===== src/rtl/lw_sha_regs_pkg.sv =====
// Register map, bit positions, control FSM states and register layouts for the
// lightweight SHA/HMAC bus-side control block.
package lw_sha_regs_pkg;

    localparam logic [11:0] ADDR_ID      = 12'h000;
    localparam logic [11:0] ADDR_CFG     = 12'h010;
    localparam logic [11:0] ADDR_CTL     = 12'h020;
    localparam logic [11:0] ADDR_STS     = 12'h030;
    localparam logic [11:0] ADDR_IE      = 12'h040;
    localparam logic [11:0] ADDR_FLVL    = 12'h050;
    localparam logic [11:0] ADDR_HASH_LO = 12'h100;
    localparam logic [11:0] ADDR_HASH_HI = 12'h13F;
    localparam logic [11:0] ADDR_DIN     = 12'h140;
    localparam logic [11:0] ADDR_KEY     = 12'h150;

    localparam int unsigned CFG_NEWKEY_BIT = 4;
    localparam int unsigned CFG_BSWAP_BIT  = 8;
    localparam int unsigned CFG_SRST_BIT   = 31;

    localparam int unsigned CTL_INIT_BIT  = 0;
    localparam int unsigned CTL_LAST_BIT  = 1;
    localparam int unsigned CTL_ABORT_BIT = 2;

    localparam int unsigned STS_AVL_BIT  = 0;
    localparam int unsigned STS_RDYD_BIT = 1;
    localparam int unsigned STS_RDYK_BIT = 2;
    localparam int unsigned STS_DERR_BIT = 3;
    localparam int unsigned STS_BUSY_BIT = 4;
    localparam int unsigned STS_FID_BIT  = 5;
    localparam int unsigned STS_OVF_BIT  = 6;
    localparam int unsigned STS_W        = 7;

    typedef enum logic [2:0] {
        ST_IDLE,
        ST_ARM,
        ST_RUN,
        ST_DRAIN,
        ST_WAIT_DONE
    } ctrl_state_e;

    typedef struct packed {
        logic       srst;
        logic       bswap;
        logic       hmacnewkey;
        logic [3:0] opcode;
    } cfg_t;

    // Field order matches the STS/IE bit positions (ovf is bit 6, avl bit 0).
    typedef struct packed {
        logic ovf;
        logic fid;
        logic busy;
        logic derr;
        logic rdyk;
        logic rdyd;
        logic avl;
    } sts_t;

    typedef struct packed {
        logic ovf;
        logic fid;
        logic busy;
        logic derr;
        logic rdyk;
        logic rdyd;
        logic avl;
    } ie_t;

    localparam ie_t IE_RST = ie_t'(7'h02);

    function automatic logic [31:0] cfg_to_reg(input cfg_t c);
        return {c.srst, 22'b0, c.bswap, 3'b0, c.hmacnewkey, c.opcode};
    endfunction

endpackage


===== src/rtl/lw_sha_word_fifo.sv =====
// Core-word FIFO feeding the hash core; flush clears occupancy, push+pop when
// full is accepted.
module lw_sha_word_fifo #(
    parameter int unsigned WORD_W     = 64,
    parameter int unsigned FIFO_DEPTH = 4
) (
    input  logic                          clk_i,
    input  logic                          rst_ni,
    input  logic                          flush_i,
    input  logic                          push_i,
    input  logic [WORD_W-1:0]             data_i,
    input  logic                          pop_i,
    output logic [WORD_W-1:0]             data_o,
    output logic                          full_o,
    output logic                          empty_o,
    output logic [$clog2(FIFO_DEPTH):0]   level_o
);
    localparam int unsigned PTR_W = $clog2(FIFO_DEPTH);
    localparam int unsigned LVL_W = PTR_W + 1;

    logic [WORD_W-1:0] mem_q [FIFO_DEPTH];
    logic [PTR_W-1:0]  wptr_q, rptr_q;
    logic [LVL_W-1:0]  cnt_q;
    logic              push_ok, pop_ok;

    assign full_o  = (cnt_q == LVL_W'(FIFO_DEPTH));
    assign empty_o = (cnt_q == '0);
    assign level_o = cnt_q;
    assign data_o  = mem_q[rptr_q];
    assign pop_ok  = pop_i && !empty_o;
    assign push_ok = push_i && (!full_o || pop_ok);

    always_ff @(posedge clk_i or negedge rst_ni) begin
        if (!rst_ni) begin
            wptr_q <= '0;
            rptr_q <= '0;
            cnt_q  <= '0;
            for (int i = 0; i < FIFO_DEPTH; i++) begin
                mem_q[i] <= '0;
            end
        end else if (flush_i) begin
            wptr_q <= '0;
            rptr_q <= '0;
            cnt_q  <= '0;
        end else begin
            if (push_ok) begin
                mem_q[wptr_q] <= data_i;
                wptr_q        <= wptr_q + PTR_W'(1);
            end
            if (pop_ok) begin
                rptr_q <= rptr_q + PTR_W'(1);
            end
            case ({push_ok, pop_ok})
                2'b10:   cnt_q <= cnt_q + LVL_W'(1);
                2'b01:   cnt_q <= cnt_q - LVL_W'(1);
                default: cnt_q <= cnt_q;
            endcase
        end
    end

endmodule


===== src/rtl/lw_sha_fifo_interface_ctrl.sv =====
// Bus register/control block for the lightweight SHA/HMAC core: DIN FIFO, key
// packer, command FSM and digest capture. SHA_DIN_BYTE_SWAP_EN enables CFG.bswap.
module lw_sha_fifo_interface_ctrl
    import lw_sha_regs_pkg::*;
#(
    parameter int unsigned BUS_W      = 32,
    parameter int unsigned WORD_W     = 64,
    parameter int unsigned FIFO_DEPTH = 4,
    parameter logic [31:0] ID_VAL     = 32'h0
) (
    input  logic                  clk_i,
    input  logic                  resetn_i,
    input  logic                  wr_i,
    input  logic [11:0]           waddr_i,
    input  logic [BUS_W-1:0]      wdata_i,
    output logic                  wr_ack_o,
    input  logic                  rd_i,
    input  logic [11:0]           raddr_i,
    output logic [BUS_W-1:0]      rdata_o,
    output logic                  read_valid_o,
    output logic                  slv_error_o,
    output logic                  irq_o,
    output logic [WORD_W-1:0]     data_o,
    output logic                  valid_o,
    input  logic                  ready_i,
    output logic [WORD_W-1:0]     key_o,
    output logic                  key_valid_o,
    input  logic                  key_ready_i,
    output logic                  start_o,
    output logic                  last_o,
    output logic                  abort_o,
    output logic [3:0]            opcode_o,
    output logic                  new_key_o,
    input  logic                  core_ready_i,
    input  logic                  done_i,
    input  logic                  fault_inj_det_i,
    input  logic [8*WORD_W-1:0]   hash_i,
    output logic                  dma_wr_req_o,
    output logic                  dma_rd_req_o,
    output logic                  core_reset_o
);
    localparam int unsigned LVL_W       = $clog2(FIFO_DEPTH) + 1;
    localparam int unsigned NBYTES      = BUS_W / 8;
    localparam int unsigned BYTE_SH     = $clog2(NBYTES);
    localparam int unsigned HASH_CHUNKS = (8 * WORD_W) / BUS_W;

    ctrl_state_e state_q, state_d;
    cfg_t        cfg_q, cfg_d;
    ie_t         ie_q, ie_d;
    sts_t        sts_c;
    logic        avl_q, avl_d, derr_q, derr_d, ovf_q, ovf_d;
    logic        din_half_q, din_half_d, key_half_q, key_half_d;
    logic [31:0] din_hi_q, din_hi_d, key_hi_q, key_hi_d;
    logic [WORD_W-1:0] key_q, key_d;
    logic        key_valid_q, key_valid_d;
    logic [HASH_CHUNKS-1:0][BUS_W-1:0] hash_q, hash_d;
    logic        start_q, start_d, last_q, last_d, abort_q, abort_d;
    logic        avl_set, avl_clr;

    logic [BUS_W-1:0]  bus_word;
    logic              mode32, pack_mode;
    logic              cfg_wr, ctl_wr, sts_wr, ie_wr, din_wr, key_wr, abort_req, soft_rst;
    logic              din_drop, din_push, key_drop, key_ld;
    logic [WORD_W-1:0] din_word, key_word;
    logic              fifo_full, fifo_empty, fifo_pop;
    logic [LVL_W-1:0]  fifo_level;
    logic [5-BYTE_SH:0] hash_idx;

`ifdef SHA_DIN_BYTE_SWAP_EN
    function automatic logic [BUS_W-1:0] byte_rev(input logic [BUS_W-1:0] w);
        logic [BUS_W-1:0] r;
        r = '0;
        for (int b = 0; b < NBYTES; b++) begin
            r[8*b +: 8] = w[8*(NBYTES-1-b) +: 8];
        end
        return r;
    endfunction
    assign bus_word = cfg_q.bswap ? byte_rev(wdata_i) : wdata_i;
`else
    assign bus_word = wdata_i;
`endif

    // 32-bit algorithms (opcode[3:2]==0) use one bus write per zero-extended word.
    function automatic logic [WORD_W-1:0] form_word(input logic [31:0] hi,
                                                    input logic [BUS_W-1:0] w,
                                                    input logic pack, input logic m32);
        if (pack)     return WORD_W'({hi, w[31:0]});
        else if (m32) return WORD_W'(w[31:0]);
        else          return WORD_W'(w);
    endfunction

    assign mode32    = (WORD_W == 32) || (cfg_q.opcode[3:2] == 2'b00);
    assign pack_mode = (WORD_W == 64) && (BUS_W == 32) && !mode32;

    assign cfg_wr    = wr_i && (waddr_i == ADDR_CFG);
    assign ctl_wr    = wr_i && (waddr_i == ADDR_CTL);
    assign sts_wr    = wr_i && (waddr_i == ADDR_STS);
    assign ie_wr     = wr_i && (waddr_i == ADDR_IE);
    assign din_wr    = wr_i && (waddr_i == ADDR_DIN);
    assign key_wr    = wr_i && (waddr_i == ADDR_KEY);
    assign abort_req = ctl_wr && wdata_i[CTL_ABORT_BIT];
    assign soft_rst  = cfg_q.srst;

    assign fifo_pop  = !fifo_empty && ready_i;
    assign din_drop  = din_wr && fifo_full && !ready_i;
    assign din_push  = din_wr && !din_drop && (!pack_mode || din_half_q);
    assign din_word  = form_word(din_hi_q, bus_word, pack_mode, mode32);
    assign key_drop  = key_wr && key_valid_q && !key_ready_i;
    assign key_ld    = key_wr && !key_drop && (!pack_mode || key_half_q);
    assign key_word  = form_word(key_hi_q, bus_word, pack_mode, mode32);

    lw_sha_word_fifo #(
        .WORD_W     (WORD_W),
        .FIFO_DEPTH (FIFO_DEPTH)
    ) u_din_fifo (
        .clk_i   (clk_i),
        .rst_ni  (resetn_i),
        .flush_i (abort_req || soft_rst),
        .push_i  (din_push),
        .data_i  (din_word),
        .pop_i   (fifo_pop),
        .data_o  (data_o),
        .full_o  (fifo_full),
        .empty_o (fifo_empty),
        .level_o (fifo_level)
    );

    always_comb begin
        state_d     = state_q;
        cfg_d       = cfg_q;
        ie_d        = ie_q;
        hash_d      = hash_q;
        start_d     = 1'b0;
        last_d      = 1'b0;
        abort_d     = 1'b0;
        avl_set     = 1'b0;
        avl_clr     = 1'b0;
        din_half_d  = din_half_q;
        din_hi_d    = din_hi_q;
        key_half_d  = key_half_q;
        key_hi_d    = key_hi_q;
        key_d       = key_q;
        key_valid_d = key_valid_q && !key_ready_i;

        case (state_q)
            ST_IDLE:  if (ctl_wr && wdata_i[CTL_INIT_BIT]) state_d = ST_ARM;
            ST_ARM: begin
                if (core_ready_i) begin
                    start_d = 1'b1;
                    avl_clr = 1'b1;
                    state_d = ST_RUN;
                end
            end
            ST_RUN:   if (ctl_wr && wdata_i[CTL_LAST_BIT]) state_d = ST_DRAIN;
            ST_DRAIN: begin
                if (fifo_empty && !din_half_q && !key_half_q) begin
                    last_d  = 1'b1;
                    state_d = ST_WAIT_DONE;
                end
            end
            ST_WAIT_DONE: begin
                if (done_i) begin
                    hash_d  = hash_i;
                    avl_set = 1'b1;
                    state_d = ST_IDLE;
                end
            end
            default:  state_d = ST_IDLE;
        endcase

        // Packers: first write of a pair parks the high half.
        if (din_wr && !din_drop && pack_mode) begin
            din_half_d = !din_half_q;
            if (!din_half_q) din_hi_d = bus_word[31:0];
        end
        if (key_wr && !key_drop && pack_mode) begin
            key_half_d = !key_half_q;
            if (!key_half_q) key_hi_d = bus_word[31:0];
        end
        if (key_ld) begin
            key_d       = key_word;
            key_valid_d = 1'b1;
        end

        if (abort_req) begin
            state_d    = ST_IDLE;
            start_d    = 1'b0;
            last_d     = 1'b0;
            abort_d    = 1'b1;
            avl_set    = 1'b0;
            avl_clr    = 1'b0;
            hash_d     = hash_q;
            din_half_d = 1'b0;
            key_half_d = 1'b0;
        end

        if (cfg_wr) begin
            cfg_d.opcode     = wdata_i[3:0];
            cfg_d.hmacnewkey = wdata_i[CFG_NEWKEY_BIT];
            cfg_d.srst       = wdata_i[CFG_SRST_BIT];
`ifdef SHA_DIN_BYTE_SWAP_EN
            cfg_d.bswap      = wdata_i[CFG_BSWAP_BIT];
`endif
        end
        if (ie_wr) ie_d = ie_t'(wdata_i[STS_W-1:0]);

        // Sticky status: a set event beats a write-1-to-clear in the same cycle.
        derr_d = (din_drop || key_drop) ? 1'b1 :
                 (sts_wr && wdata_i[STS_DERR_BIT]) ? 1'b0 : derr_q;
        ovf_d  = din_drop ? 1'b1 :
                 (sts_wr && wdata_i[STS_OVF_BIT]) ? 1'b0 : ovf_q;
        avl_d  = avl_set ? 1'b1 :
                 (avl_clr || (sts_wr && wdata_i[STS_AVL_BIT])) ? 1'b0 : avl_q;

        if (soft_rst) begin
            state_d     = ST_IDLE;
            cfg_d       = '0;
            ie_d        = IE_RST;
            hash_d      = '0;
            start_d     = 1'b0;
            last_d      = 1'b0;
            abort_d     = 1'b0;
            avl_d       = 1'b0;
            derr_d      = 1'b0;
            ovf_d       = 1'b0;
            din_half_d  = 1'b0;
            din_hi_d    = '0;
            key_half_d  = 1'b0;
            key_hi_d    = '0;
            key_d       = '0;
            key_valid_d = 1'b0;
        end
    end

    always_ff @(posedge clk_i or negedge resetn_i) begin
        if (!resetn_i) begin
            state_q     <= ST_IDLE;
            cfg_q       <= '0;
            ie_q        <= IE_RST;
            hash_q      <= '0;
            start_q     <= 1'b0;
            last_q      <= 1'b0;
            abort_q     <= 1'b0;
            avl_q       <= 1'b0;
            derr_q      <= 1'b0;
            ovf_q       <= 1'b0;
            din_half_q  <= 1'b0;
            din_hi_q    <= '0;
            key_half_q  <= 1'b0;
            key_hi_q    <= '0;
            key_q       <= '0;
            key_valid_q <= 1'b0;
        end else begin
            state_q     <= state_d;
            cfg_q       <= cfg_d;
            ie_q        <= ie_d;
            hash_q      <= hash_d;
            start_q     <= start_d;
            last_q      <= last_d;
            abort_q     <= abort_d;
            avl_q       <= avl_d;
            derr_q      <= derr_d;
            ovf_q       <= ovf_d;
            din_half_q  <= din_half_d;
            din_hi_q    <= din_hi_d;
            key_half_q  <= key_half_d;
            key_hi_q    <= key_hi_d;
            key_q       <= key_d;
            key_valid_q <= key_valid_d;
        end
    end

    always_comb begin
        sts_c      = '0;
        sts_c.avl  = avl_q;
        sts_c.rdyd = !fifo_full;
        sts_c.rdyk = key_ready_i && !key_valid_q;
        sts_c.derr = derr_q;
        sts_c.busy = (state_q != ST_IDLE);
        sts_c.fid  = fault_inj_det_i;
        sts_c.ovf  = ovf_q;
    end

    assign hash_idx = raddr_i[5:BYTE_SH];

    always_comb begin
        rdata_o      = '0;
        read_valid_o = 1'b0;
        if (rd_i) begin
            read_valid_o = 1'b1;
            case (raddr_i)
                ADDR_ID:   rdata_o = BUS_W'(ID_VAL);
                ADDR_CFG:  rdata_o = BUS_W'(cfg_to_reg(cfg_q));
                ADDR_STS:  rdata_o = BUS_W'(sts_c);
                ADDR_IE:   rdata_o = BUS_W'(ie_q);
                ADDR_FLVL: rdata_o = BUS_W'(fifo_level);
                ADDR_CTL, ADDR_DIN, ADDR_KEY: rdata_o = '0;
                default: begin
                    if (raddr_i >= ADDR_HASH_LO && raddr_i <= ADDR_HASH_HI) begin
                        if (32'(hash_idx) < HASH_CHUNKS) rdata_o = hash_q[hash_idx];
                    end else begin
                        read_valid_o = 1'b0;
                    end
                end
            endcase
        end
    end

    assign wr_ack_o     = wr_i;
    assign slv_error_o  = din_drop || key_drop;
    assign irq_o        = |(STS_W'(sts_c) & STS_W'(ie_q));
    assign valid_o      = !fifo_empty;
    assign key_o        = key_q;
    assign key_valid_o  = key_valid_q;
    assign start_o      = start_q;
    assign last_o       = last_q;
    assign abort_o      = abort_q;
    assign opcode_o     = cfg_q.opcode;
    assign new_key_o    = cfg_q.hmacnewkey;
    assign dma_wr_req_o = !fifo_full;
    assign dma_rd_req_o = avl_q;
    assign core_reset_o = !cfg_q.srst;

endmodule


===== config.mk =====
export PLATFORM = asap7
export DESIGN_NAME = lw_sha_fifo_interface_ctrl
export DESIGN_NICKNAME = d
export VERILOG_FILES = /design/src/rtl/lw_sha_regs_pkg.sv /design/src/rtl/lw_sha_word_fifo.sv /design/src/rtl/lw_sha_fifo_interface_ctrl.sv
export SDC_FILE = /design/constraint.sdc
export NUM_CORES = 1
export LEC_CHECK = 0
export ABC_AREA = 1
export BUFFER_PORTS_ARGS = -buffer_cell BUFx3_ASAP7_75t_R
export CORE_MARGIN = 2
export CORE_UTILIZATION = 31
export CORNER = TC
export DETAILED_ROUTE_END_ITERATION = 8
export MAX_ROUTING_LAYER = M5
export PLACE_DENSITY = 0.57
export SYNTH_ARGS = -nofsm -noshare
export SYNTH_HDL_FRONTEND = slang
export SYNTH_SLANG_ARGS = --single-unit

===== constraint.sdc =====
# times in ps, capacitances in fF
create_clock -name clk_i -period 510 [get_ports clk_i]
set_input_delay 51 -clock clk_i [delete_from_list [all_inputs] [get_ports clk_i]]
set_output_delay 51 -clock clk_i [all_outputs]
set_load 1 [all_outputs]

After elaboration in Yosys (flattened, before gate mapping). Cells that the tools add are included.

Bits in registers: 928. Input bits: 577. Output and inout bits: 177. Logic and storage cells: 241.

$add $sub $neg: 4. $lt $le $gt $ge: 6. Equality and inequality tests: 28. Multiplexer cells: 77. Bitwise operators: 4. Reduce and logical (&&, ||, !) cells: 76.

Operators with widths (count): 512-bit 2-to-1 mux (4); 64-bit 2-to-1 mux (7); 32-bit 2-to-1 mux (9); 256-bit bitwise mux (1); 32-bit case mux with 5 select lines (1); 32-bit binary-select mux with 4-bit select (1); 64-bit binary-select mux with 2-bit select (1); 64-bit demux with 2-bit select (1); 12-bit by 6-bit equality test with 1-bit output, second input constant (4); 12-bit by 9-bit equality test with 1-bit output, second input constant (4); 12-bit by 7-bit equality test with 1-bit output, second input constant (3); 1-bit 2-to-1 mux (34); 1-bit logical AND (31); 12-bit by 5-bit equality test with 1-bit output, second input constant (2); 3-bit 2-to-1 mux (8); 7-bit 2-to-1 mux (3); 3-bit nonzero test (7); 4-bit != test, second input constant (5); 2-bit nonzero test (9); 3-bit case mux with 5 select lines (1); 12-bit by 9-bit >= comparator with 1-bit output, second input constant (1); 12-bit by 9-bit <= comparator with 1-bit output, second input constant (1); 12-bit logical NOT (1); 1-bit logical NOT (11); 27 further kinds (45).

Longest topological paths before layout. Gate-level depths: netlist of run 1.

Word-level depth: 11. Mapped depth: 12. Gate-level depth less buffers: 10.

Modules after synthesis. Synthesis of run 1 repeated with hierarchy kept, for this count alone.

Cells, all modules: 4697. Area total of the unflattened synthesis: 703.791 um^2.

By module, submodules not included: lw_sha_fifo_interface_ctrl (times used 1, cells an instance 3452, area an instance 513.639 um^2, sequential area each 252.088 um^2); lw_sha_word_fifo (times used 1, cells an instance 1245, area an instance 190.152 um^2, sequential area each 99.698 um^2).

Worst setup path before layout of run 1. No wires, ideal clock.

Path type: register to register. Start: reg u_din_fifo.cnt_q[1] (netlist: u_din_fifo.level_o[1]). End: reg u_din_fifo.mem_q[222] in the netlist's numbering. Setup time: 21.5 ps. Arrival: 313.2 ps. Required time: 488.5 ps. Setup slack: 175.3 ps. Stages on the path, launching flop included: 11. Path buffers: 2. Period minus slack after synthesis: 334.7 ps. Cell sequence: DFFASRHQNx1 -> NAND2x2 -> NOR2x2 -> NAND2x1 -> NAND3x1 -> NOR2x1 -> INVx2 -> BUFx3 -> BUFx2 -> OR4x1 -> NAND2x1.

Cells in the longest elaborated chain, start to end: 8. Elaborated cells on any way between the ends: 14. Classes of those cells: eq/ne: 1; reduce/logical: 13.

RTL lines: from (decl) (RTL line lw_sha_word_fifo.sv:23) `logic [LVL_W-1:0] cnt_q;`; from (signal assigned) (RTL line lw_sha_word_fifo.sv:54) `2'b10: cnt_q <= cnt_q + LVL_W'(1);`; from (signal assigned) (RTL line lw_sha_word_fifo.sv:55) `2'b01: cnt_q <= cnt_q - LVL_W'(1);`; from (signal assigned) (RTL line lw_sha_word_fifo.sv:56) `default: cnt_q <= cnt_q;`; 3-bit equality test (RTL line lw_sha_word_fifo.sv:26) `assign full_o = (cnt_q == LVL_W'(FIFO_DEPTH));`; 1-bit logical AND (2 in a row) (RTL line lw_sha_fifo_interface_ctrl.sv:105) `assign din_drop = din_wr && fifo_full && !ready_i;`; 1-bit logical NOT (RTL line lw_sha_fifo_interface_ctrl.sv:106) `assign din_push = din_wr && !din_drop && (!pack_mode || din_half_q);`; 1-bit logical AND (2 in a row) (RTL line lw_sha_fifo_interface_ctrl.sv:106); 1-bit logical AND (*) (RTL line lw_sha_word_fifo.sv:31) `assign push_ok = push_i && (!full_o || pop_ok);`; 2-bit AND reduction (no source line) (*); to (signal, indexed assignment) (RTL line lw_sha_word_fifo.sv:47) `mem_q[wptr_q] <= data_i;`; to (decl) (RTL line lw_sha_word_fifo.sv:21) `logic [WORD_W-1:0] mem_q [FIFO_DEPTH];`.

Every way passes the cells marked *; elsewhere a longest branch is shown, timed or not. A chain may end at the register's enable or synchronous reset.

Worst setup path after layout of run 1.
Start: reg u_din_fifo.rptr_q[0]. End: out data_o[37].

Cells in the longest elaborated chain, start to end: 4.

RTL lines: from (decl) (RTL line lw_sha_word_fifo.sv:22) `logic [PTR_W-1:0] wptr_q, rptr_q;`; from (signal assigned) (RTL line lw_sha_word_fifo.sv:51) `rptr_q <= rptr_q + PTR_W'(1);`; 2-bit inverter with 3-bit output (not written as such) (RTL line lw_sha_word_fifo.sv:29) `assign data_o = mem_q[rptr_q];`; 64-bit binary-select mux with 2-bit select (RTL line lw_sha_word_fifo.sv:29); 64-bit 2-to-1 mux (not written as such) (2 in a row) (RTL line lw_sha_word_fifo.sv:29); to (decl) (RTL line lw_sha_fifo_interface_ctrl.sv:23) `output logic [WORD_W-1:0] data_o,`.

No other way between the ends. The select of a mux whose other input is x is not followed.

==> results of run 1 <==
power breakdown:
| group | internal (mW) | total (mW) | switching [mW] |
|---|---|---|---|
| Sequential | 2.40 | 2.75 | 0.342 |
| Combinational | 1.64 | 2.93 | 1.29 |
| Clock | 1.27 | 2.11 | 0.844 |
Yosys cell counts, types with 7 or more instances:
cell,n
AND2x2,55
AND3x1,75
AO21x1,1675
AOI21x1,68
BUFx12f,44
BUFx2,292
BUFx3,90
BUFx6f,9
DFFASRHQNx1,928
INVx1,229
NAND2x1,455
NAND3x1,15
NOR2x1,632
OA21x2,7
OAI21x1,113
OR3x1,7
OR4x1,259
per-stage QoR:
| step | hold WS, ps | setup WS, ps |
|---|---|---|
| after global placement | 56.4 | 72.3 |
| after global routing | -0.00942 | 6.26 |
| after detailed placement | 56.7 | 64.3 |
| after CTS | -41.5 | 31.6 |
| after floorplan | 24.3 | 175 |
| final | 9.93 | -2.92 |
placed cells by master (no fill, tap or decap), types with 2 or more instances in the layout:
master	n
AO21x1	1674
BUFx2	1541
DFFASRHQNx1	928
TIEHIx1	928
BUFx3	802
NOR2x1	632
NAND2x1	455
OR4x1	259
INVx1	221
OAI21x1	113
AND3x1	75
AOI21x1	68
BUFx24	56
AND2x2	55
BUFx6f	33
BUFx10	26
NAND3x1	15
BUFx8	10
OR3x1	7
INVx2	7
OA21x2	7
OAI22x1	6
AO32x1	6
NAND2x2	5
INVx3	5
BUFx16f	5
INVx4	4
NOR2x2	4
NOR3x1	4
AND4x1	3
INVx5	3
OA22x2	2
XOR2x2	2
CKINVDCx5p33	2
worst min-delay path: stages:
cell	delay (ps)
BUFx2	15
BUFx3	17
BUFx2	19
AO21x1	20
registers in the layout, summed over array words and instances, names as in the netlist, 2 cells and up:
| register | cells |
|---|---|
| din_hi_q | 32 |
| hash_q | 512 |
| ie_q | 7 |
| key_hi_q | 32 |
| key_o | 64 |
| opcode_o | 4 |
| state_q | 3 |
| u_din_fifo.level_o | 3 |
| u_din_fifo.mem_q | 256 |
| u_din_fifo.rptr_q | 2 |
| u_din_fifo.wptr_q | 2 |
per-layer routing:
layer / up-vias / share of wire (%) / global-route usage (%)
M3: 4384 / 50 / 22.5
M2: 34300 / 34 / 23.3
M4: 498 / 13 / 4.18
M7: - / 0 / -
M5: 0 / 3.3 / 2.28
M6: 0 / 0 / -
M1: 21800 / - / -
cells by family after synthesis:
| group | after synthesis | share of synthesized area, % |
|---|---|---|
| simple gates | 1516 | 19.4 |
| xor+xnor | 2 | 0.0450 |
| flops | 928 | 49.3 |
| compound gates | 1879 | 23.9 |
| buf+inv | 667 | 7.32 |
| other cells | 1 | 0.00613 |
area by class of cell:
| cell class | instances | area (um2) |
|---|---|---|
| clock buffer | 86 | 28.7 |
| clock inverter | 15 | 3.09 |
| fill | 11100 | 1340 |
| inverter | 232 | 10.4 |
| multi-input combinational | 3397 | 309 |
| sequential | 928 | 352 |
| tap | 443 | 12.9 |
| tie | 928 | 40.6 |
| timing repair buffer | 2388 | 192 |
worst min-delay path by stage:
stage / startpoint / end / slack [ps] / depth (start not counted)
5_1_grt: hash_i[221] / hash_q[221]$_DFFE_PN0P_ / -0.009 / 4
4_1_cts: hash_i[158] / hash_q[158]$_DFFE_PN0P_ / -42 / 2
3_3_place_gp: key_o[24]$_DFFE_PN0P_ / key_o[24]$_DFFE_PN0P_ / 56 / 1
2_1_floorplan: resetn_i / ie_q[1]$_DFFE_PN1P_ / 24 / 0
3_5_place_dp: key_hi_q[19]$_DFFE_PN0P_ / key_hi_q[19]$_DFFE_PN0P_ / 57 / 1
6_report: hash_i[480] / hash_q[480]$_DFFE_PN0P_ / 10 / 4
==> run_results.csv, run 1 <==
group,metric,value,unit
logic_synthesis,synth_seq_cells,928,
final_layout,antenna_cells,0,
routing,via_per_inst,7.25,
worst_setup_path,rr_worst_depth,10,
floorplanning,io_pins,754,
outcome,status,"finished with violations",
logic_synthesis,async_flop_share,100,%
final_layout,layout.cells.non_filler,8417,
placement,dp_hpwl,17.1,mm
timing,maxSlewHeadroom,-38.7,%
outcome,violations,"max-slew violations, negative setup slack",
final_layout,fin_util,41.4,%
worst_setup_path,worstPathRequired,459,ps
logic_synthesis,synth.avg_cell_area,0.143,um2
cts,cts_setup_buffers,0,
routing,antenna_left,0,
logic_synthesis,yosysTopAreaCellShare,49.3,%
worst_setup_path,cp-startpoint,"u_din_fifo.rptr_q[0]$_DFFE_PN0P_",
cts,cts_inserted_buffers,55,
final_layout,area_growth,33.0,%
placement,io_buffers,753,
worst_setup_path,reg2reg_from,"u_din_fifo.level_o[0]$_DFFE_PN0P_",
routing,post_drt_wl_per_cell,3.02,um
routing,vias,61000,
worst_setup_path,worst_path_most_repeated_cell,"AO21x1",
placement,post_dp_cell_area,804,um2
cts,clk_pin_slew_worst_paths,16,ps
floorplanning,start_util,31.2,%
routing,wl_m2,8.59,mm
logic_synthesis,seq_area_frac_synth,49.3,%
cts,cts-hold-fix-buffers,1378,
grt,grt_pass1_wl,35.6,mm
logic_synthesis,synth-warning-count,1,
grt,grt.total_usage,14.0,%
min_path,hold_class,"in2reg",
worst_setup_path,worstSetupPathDepth,5,
grt,overflow,0,
worst_setup_path,r2r_end,"u_din_fifo.mem_q[165]$_DFFE_PN0P_",
placement,dp_cells,6780,
timing,setup_viol,5,
worst_setup_path,critPathCapture,"data_o[37]",
final_layout,final_nets,8507,
logic_synthesis,synth.area.top_cells,"DFFASRHQNx1, AO21x1, NOR2x1",
logic_synthesis,yosysTopAreaCell,"DFFASRHQNx1",
final_layout,fin_area,949,um2
timing,rsz0062_at_grt,"no",
grt,grt_pass1_vias,54300,
routing,drt_iter0_drc,1511,
logic_synthesis,synth_ff_type,"DFFASRHQNx1",
routing,totalWireLength,25.4,mm
routing,first_pass_iters,4,
cts,cts_tree,"built",
timing,setup_ws,-2.92,ps
worst_setup_path,critPathArrivalTime,462,ps
cts,htreeDepth,2,
floorplanning,die_h,52.0,um
pwr,p_leak,745,nW
timing,tightest_slew,444,ps
final_layout,layout-drive-gt1-share,32.3,%
routing,route.m4.wl,3.27,mm
timing,fin_setup_tns,-5.92,ps
worst_setup_path,end_kind,"primary output",
pwr,irDropWorstVdd,0.00492,V
routing,wl_m3,12.7,mm
pwr,p_per_area,8210,nW/um2
floorplanning,core,2290,um2
worst_setup_path,path_cells,"BUFx6f -> AO21x1 -> AO21x1 -> NAND2x1 -> BUFx3",
grt,grt_max_degree,180,
worst_setup_path,crit_type,"reg2out",
placement,gp_congestion,0.639,
worst_setup_path,cp_top_family,"compound AO/OA/AOI/OAI gates",
timing,fin_crit_sh,101,%
timing,fmaxAchievable,1950,MHz
timing,drv_slew,302,
worst_setup_path,crit_path_start_kind,"flop",
cts,clockRootBuffer,"BUFx16f",
cts,cts.sinks,928,
cts,clock_latency,101,ps
pwr,power,7.79,mW
timing,period_needed,513,ps
logic_synthesis,synth_cell_types,31,
timing,fin_skew,11.9,ps
floorplanning,die_w,52.0,um
floorplanning,core.rowCount,177,
timing,hold_viol,0,
worst_setup_path,r2r_slack,-3,ps
routing,post-route-drc-count,0,
run,maxCapViolations,0,
worst_setup_path,cpPeakStageDelay,72,ps
floorplanning,die_area,2700,um2
worst_setup_path,crit_buf_inv,2,
cts,clock_path_buffers,3,
logic_synthesis,synth_cells,4993,
worst_setup_path,worstPathMaxFanout,129,
worst_setup_path,crit_slowest_cell,"DFFASRHQNx1",
logic_synthesis,syn_area,713,um2
No activity file was read; power rests on OpenSTA's default activity.
==> run 2: changes to the inputs <==
--- a/config.mk
+++ b/config.mk
@@ -8,11 +8,11 @@
 export ABC_AREA = 1
 export BUFFER_PORTS_ARGS = -buffer_cell BUFx3_ASAP7_75t_R
 export CORE_MARGIN = 2
-export CORE_UTILIZATION = 31
+export CORE_UTILIZATION = 63
 export CORNER = TC
 export DETAILED_ROUTE_END_ITERATION = 8
 export MAX_ROUTING_LAYER = M5
-export PLACE_DENSITY = 0.57
+export PLACE_DENSITY = 0.94
 export SYNTH_ARGS = -nofsm -noshare
 export SYNTH_HDL_FRONTEND = slang
 export SYNTH_SLANG_ARGS = --single-unit
==> constraint.sdc (replaced) <==
# times in ps, capacitances in fF
create_clock -name clk_i -period 610 [get_ports clk_i]
set_input_delay 61 -clock clk_i [delete_from_list [all_inputs] [get_ports clk_i]]
set_output_delay 61 -clock clk_i [all_outputs]
set_load 1 [all_outputs]
==> run 2 against run 1 <==
  * The run ends with negative hold slack, max-slew violations unresolved
  * Sequential cell count stayed put
  * Hold slack worse by 11 ps
  * Non-clock buffer count is 85 lower
  * Largest cell class unchanged
  * Global-route usage is 18 points higher
  * Combinational power is 9.6% lower
  * Count of clock-buffer cells in the layout is 14 lower
  * Core utilization is 41 points higher
  * Total power is 17% lower
  * Critical endpoint is now rdata_o[3]
  * Critical path depth is 5 higher
==> run_results.csv, run 2 (synthesis results as in run 1) <==
group,metric,value,unit
cts,clk_pin_slew_worst_paths,24,ps
routing,wl_m3,14.7,mm
grt,overflow,0,
timing,maxSlewHeadroom,-24.4,%
routing,wl_m2,6.10,mm
pwr,p_seq_share,37.5,%
final_layout,antenna_cells,0,
floorplanning,die_w,37.6,um
timing,fin_skew,10.7,ps
timing,setup_viol,0,
timing,hold_viol,1,
placement,io_buffers,753,
final_layout,layout-drive-gt1-share,31.5,%
timing,fin_setup_tns,0,ps
worst_setup_path,end_kind,"primary output",
final_layout,n_fill_cell,3521,
grt,grt_max_degree,205,
pwr,irDropWorstVdd,0.00422,V
pwr,p_switching,2.45,mW
timing,period_needed,554,ps
placement,dp_hpwl,15.3,mm
final_layout,largest_register_ffs,512,
pwr,switching_share,38.1,%
routing,route.m4.wl,6.70,mm
final_layout,area_growth,30.0,%
final_layout,layout.cells.non_filler,8189,
cts,cts_inserted_buffers,49,
final_layout,multi_input_area,309,um2
timing,whs,-1.33,ps
worst_setup_path,crit_path_start_kind,"input port",
worst_setup_path,critPathCapture,"rdata_o[3]",
worst_setup_path,r2r_end,"u_din_fifo.mem_q[22]$_DFFE_PN0P_",
outcome,status,"finished with violations",
pwr,p_int,3.98,mW
cts,htreeDepth,2,
routing,post_drt_wl_per_cell,3.99,um
routing,drt_iter0_drc,3919,
cts,cts_tree,"built",
cts,clock_path_buffers,3,
final_layout,layout_common_cells,"AO21x1, BUFx2, DFFASRHQNx1, TIEHIx1, BUFx3",
timing,fin_crit_sh,90.8,%
worst_setup_path,reg2reg_from,"u_din_fifo.level_o[0]$_DFFE_PN0P_",
final_layout,regMostFlops,"hash_q",
pwr,power_frac_clock,21.4,%
worst_setup_path,worstPathRequired,549,ps
timing,tightest_slew,398,ps
routing,totalWireLength,32.6,mm
floorplanning,die_h,37.6,um
run,maxCapViolations,0,
timing,fmaxAchievable,1800,MHz
placement,gp_congestion,0.686,
routing,vias,74700,
final_layout,register_area,352,um2
floorplanning,core,1120,um2
worst_setup_path,critPathArrivalTime,493,ps
worst_setup_path,crit_type,"in2out",
timing,rsz0062_at_grt,"no",
worst_setup_path,cp-startpoint,"raddr_i[2]",
routing,via_per_inst,9.13,
timing,drv_slew,90,
final_layout,final_nets,8416,
cts,cts.sinks,928,
worst_setup_path,rr_worst_depth,11,
pwr,combPwrFrac,41.1,%
placement,dp_cells,6638,
floorplanning,start_util,63.4,%
min_path,hold_class,"in2reg",
grt,grt.total_usage,32.0,%
final_layout,layout_commonest_cell,"AO21x1",
cts,clockRootBuffer,"BUFx8",
outcome,violations,"negative hold slack, max-slew violations",
floorplanning,io_pins,754,
grt,grt_pass1_wl,42.2,mm
floorplanning,core.rowCount,124,
pwr,p_per_area,6930,nW/um2
pwr,p_leak,718,nW
worst_setup_path,r2r_slack,57,ps
routing,first_pass_iters,9,
routing,post-route-drc-count,0,
floorplanning,die_area,1420,um2
final_layout,fin_util,82.5,%
cts,clock_latency,112,ps
routing,antenna_left,0,
grt,grt_pass1_vias,61600,
worst_setup_path,worstPathMaxFanout,60,
-- run 2: cell types whose count changed in the layout (fill, tap and decap cells not counted), moves of 3 or more --
cell / change
BUFx24: -52
INVx4: +3
BUFx10: -13
BUFx16f: +40
BUFx8: +4
BUFx2: -78
-- run 2: per-stage QoR --
stage	area (um2)	power, mW	setup WS, ps	hold slack (ps)
floorplan	754	3.81	275	34.3
global placement	798	4.18	134	56.4
detailed placement	798	4.22	127	56.8
CTS	918	5.92	121	-30.9
global route	927	6.41	71.8	-4.52
finish	927	6.43	56.0	-1.33
-- run 2: metal layers --
layer | part of all wire, % | vias to the layer above | GRT usage [%]
M5 | 16 | 0 | 18.6
M7 | 0 | - | -
M1 | - | 21600 | -
M2 | 19 | 35100 | 43.2
M3 | 45 | 13500 | 49.8
M4 | 21 | 4546 | 10.1
M6 | 0 | 0 | -
-- run 2: how the worst min path moves through the flow --
stage,start,endpoint,depth (start not counted)
finish,hash_i[102],hash_q[102]$_DFFE_PN0P_,4
global route,hash_i[329],hash_q[329]$_DFFE_PN0P_,4
CTS,hash_i[104],hash_q[104]$_DFFE_PN0P_,2
detailed placement,key_hi_q[30]$_DFFE_PN0P_,key_hi_q[30]$_DFFE_PN0P_,1
global placement,key_hi_q[11]$_DFFE_PN0P_,key_hi_q[11]$_DFFE_PN0P_,1
floorplan,resetn_i,ie_q[1]$_DFFE_PN1P_,0
-- run 2: cell type report --
class                      count  area share (%)
clock buffer                  72            2.03
clock inverter                18           0.319
inverter                     232            1.12
timing repair buffer        2303            19.9
tie                          928            4.38
multi-input combinational   3397            33.3
sequential                   928            37.9
tap                          311           0.978
-- run 2: power groups by stage --
| stage | registers (mW) | clock network (mW) | logic, mW |
|---|---|---|---|
| detailed placement | 2.33 | 0 | 1.89 |
| finish | 2.41 | 1.38 | 2.65 |
| global placement | 2.32 | 0 | 1.87 |
| floorplan | 2.28 | 0 | 1.53 |
| CTS | 2.30 | 1.31 | 2.31 |
| global route | 2.39 | 1.39 | 2.63 |
-- run 2: critical path, cell delays in order --
cell     delay [ps]
BUFx6f           20
INVx4            90
BUFx6f           46
AND3x1           44
AND3x1           53
NAND2x1          31
NOR2x1           18
NOR2x1           18
AOI21x1          18
BUFx3            25
-- run 2: repair_timing --
action,in CTS,in global routing
setup buffers,0,0
hold buffers,1346,112
setup endpoints to repair,0,0
endpoints found under the hold margin,759,229
==> run 3: changes to the inputs <==
--- a/config.mk
+++ b/config.mk
@@ -8,11 +8,11 @@
 export ABC_AREA = 1
 export BUFFER_PORTS_ARGS = -buffer_cell BUFx3_ASAP7_75t_R
 export CORE_MARGIN = 2
-export CORE_UTILIZATION = 63
+export CORE_UTILIZATION = 60
 export CORNER = TC
 export DETAILED_ROUTE_END_ITERATION = 8
 export MAX_ROUTING_LAYER = M5
-export PLACE_DENSITY = 0.94
+export PLACE_DENSITY = 0.91
 export SYNTH_ARGS = -nofsm -noshare
 export SYNTH_HDL_FRONTEND = slang
 export SYNTH_SLANG_ARGS = --single-unit
==> constraint.sdc (replaced) <==
# times in ps, capacitances in fF
create_clock -name clk_i -period 708 [get_ports clk_i]
set_input_delay 70.8 -clock clk_i [delete_from_list [all_inputs] [get_ports clk_i]]
set_output_delay 70.8 -clock clk_i [all_outputs]
set_load 1 [all_outputs]
==> run 3 against run 2 <==
  * The run ends with max-slew violations unresolved
  * Total power shrank 21%
  * Sequential share of layout area grew 1.3 points
  * Clock power shrank 14%
  * Final area shrank 3.4%
  * Register-to-register slack gained 27 ps
  * Count of clock-buffer cells in the layout shrank 2
  * Setup slack gained 29 ps
  * Largest power group is now sequential cells
==> run_results.csv, run 3 (synthesis results as in run 1) <==
group,metric,value,unit
outcome,status,"finished with violations",
outcome,violations,"max-slew violations",
pwr,switching_share,36.8,%
grt,grt_max_degree,161,
pwr,p_switching,1.87,mW
placement,gp_congestion,0.707,
pwr,power,5.10,mW
cts,cts_setup_buffers,0,
grt,overflow,0,
floorplanning,die_area,1480,um2
floorplanning,core.rowCount,127,
worst_setup_path,worstPathMaxFanout,146,
final_layout,layout-drive-gt1-share,27.7,%
final_layout,regMostFlops,"hash_q",
worst_setup_path,crit_type,"reg2reg",
timing,setup_viol,0,
routing,first_pass_iters,6,
pwr,power_frac_clock,23.1,%
pwr,irDropWorstVdd,0.00471,V
floorplanning,die_h,38.5,um
cts,cts_inserted_buffers,50,
cts,cts_resized,0,
final_layout,final_nets,7998,
cts,clk_pin_slew_worst_paths,23,ps
routing,antenna_left,0,
grt,grt_pass1_vias,57800,
grt,grt_pass1_wl,37.9,mm
pwr,p_leak,678,nW
routing,drt_iter0_drc,2942,
placement,dp_hpwl,15.2,mm
placement,io_buffers,753,
timing,fin_setup_tns,0,ps
final_layout,antenna_cells,0,
routing,vias,67700,
timing,rsz0062_at_grt,"no",
cts,cts.sinks,928,
pwr,p_per_area,5690,nW/um2
timing,drv_slew,374,
run,maxCapViolations,0,
routing,post_drt_wl_per_cell,3.57,um
grt,grt.total_usage,27.2,%
timing,fin_skew,10.6,ps
timing,tightest_slew,443,ps
cts,clockRootBuffer,"BUFx8",
floorplanning,core,1180,um2
pwr,p_seq_share,40.1,%
floorplanning,io_pins,754,
timing,maxSlewHeadroom,-38.6,%
worst_setup_path,worstPathRequired,794,ps
cts,clock_path_buffers,3,
timing,hold_viol,0,
final_layout,register_area,352,um2
worst_setup_path,end_kind,"flop",
timing,period_needed,623,ps
routing,via_per_inst,8.70,
min_path,hold_class,"in2reg",
final_layout,largest_register_ffs,512,
final_layout,layout_common_cells,"AO21x1, BUFx2, DFFASRHQNx1, TIEHIx1, BUFx3",
floorplanning,start_util,60.5,%
pwr,combPwrFrac,36.7,%
pwr,p_int,3.23,mW
routing,totalWireLength,27.7,mm
worst_setup_path,critPathArrivalTime,710,ps
cts,cts_tree,"built",
routing,post-route-drc-count,0,
cts,cts-hold-fix-buffers,1059,
cts,htreeDepth,2,
timing,fin_crit_sh,88.0,%
timing,fmaxAchievable,1600,MHz
cts,clock_latency,110,ps
final_layout,area_growth,25.6,%
floorplanning,die_w,38.5,um
worst_setup_path,crit_path_start_kind,"flop",
final_layout,layout_commonest_cell,"AO21x1",
final_layout,multi_input_area,309,um2
final_layout,n_fill_cell,4142,
## run 3: worst paths after layout
kind | to | startpoint | slack [ps] | cells past startpoint
max in group asynchronous | u_din_fifo.mem_q[215]$_DFFE_PN0P_ | resetn_i | 466 | 4
hold / removal | hash_q[6]$_DFFE_PN0P_ | hash_i[6] | 5 | 4
hold reg to reg | key_o[61]$_DFFE_PN0P_ | key_o[61]$_DFFE_PN0P_ | 56 | 1
setup / recovery | u_din_fifo.mem_q[228]$_DFFE_PN0P_ | u_din_fifo.level_o[0]$_DFFE_PN0P_ | 85 | 10
setup reg to reg | u_din_fifo.mem_q[228]$_DFFE_PN0P_ | u_din_fifo.level_o[0]$_DFFE_PN0P_ | 85 | 10
min in group asynchronous | din_hi_q[6]$_DFFE_PN0P_ | resetn_i | 11 | 3
## run 3: power by group through the flow
stage,combinational [mW],sequential [mW],clock [mW]
2_1_floorplan,1.32,1.97,0
3_3_place_gp,1.60,2.00,0
3_5_place_dp,1.62,2.01,0
4_1_cts,1.73,1.98,1.14
5_1_grt,1.90,2.04,1.20
6_report,1.87,2.05,1.18
## run 3: worst max-delay path: stages (launching register included)
cell	delay [ps]
DFFASRHQNx1	88
NAND2x2	28
NOR2x2	23
NAND2x1	15
NAND3x1	27
NOR2x1	37
INVx5	50
NOR2x1	53
BUFx6f	45
AO21x1	70
NAND2x1	16
## run 3: through the flow
stage / cell area (um2) / hold slack, ps / setup slack (ps) / util, % / cells
global placement: 797 / 56.3 / 186 / 67.5 / 6627
detailed placement: 797 / 56.6 / 182 / 67.5 / 6627
floorplan: 754 / 44.1 / 359 / - / 5920
CTS: 896 / 0.104 / 182 / 75.9 / 7778
finish: 896 / 4.78 / 84.7 / 76.0 / 7779
global route: 896 / 0.575 / 127 / 76.0 / 7779
## run 3: layout make-up
class                   instances  share of cell area, %
flip-flops and latches        928                   39.3
repair buffers               1884                   17.1
multi-input cells            3397                   34.5
tie cells                     928                   4.53
inverters                     232                   1.16
well taps                     318                   1.03
clock inverters                22                  0.350
clock buffers                  70                   2.11
## run 3: metal layers
layer,GRT usage (%),routed length (um)
M2,40.0,5790
M3,45.0,13500
M4,7.41,5640
M5,9.97,2830
M6,-,0
M7,-,0
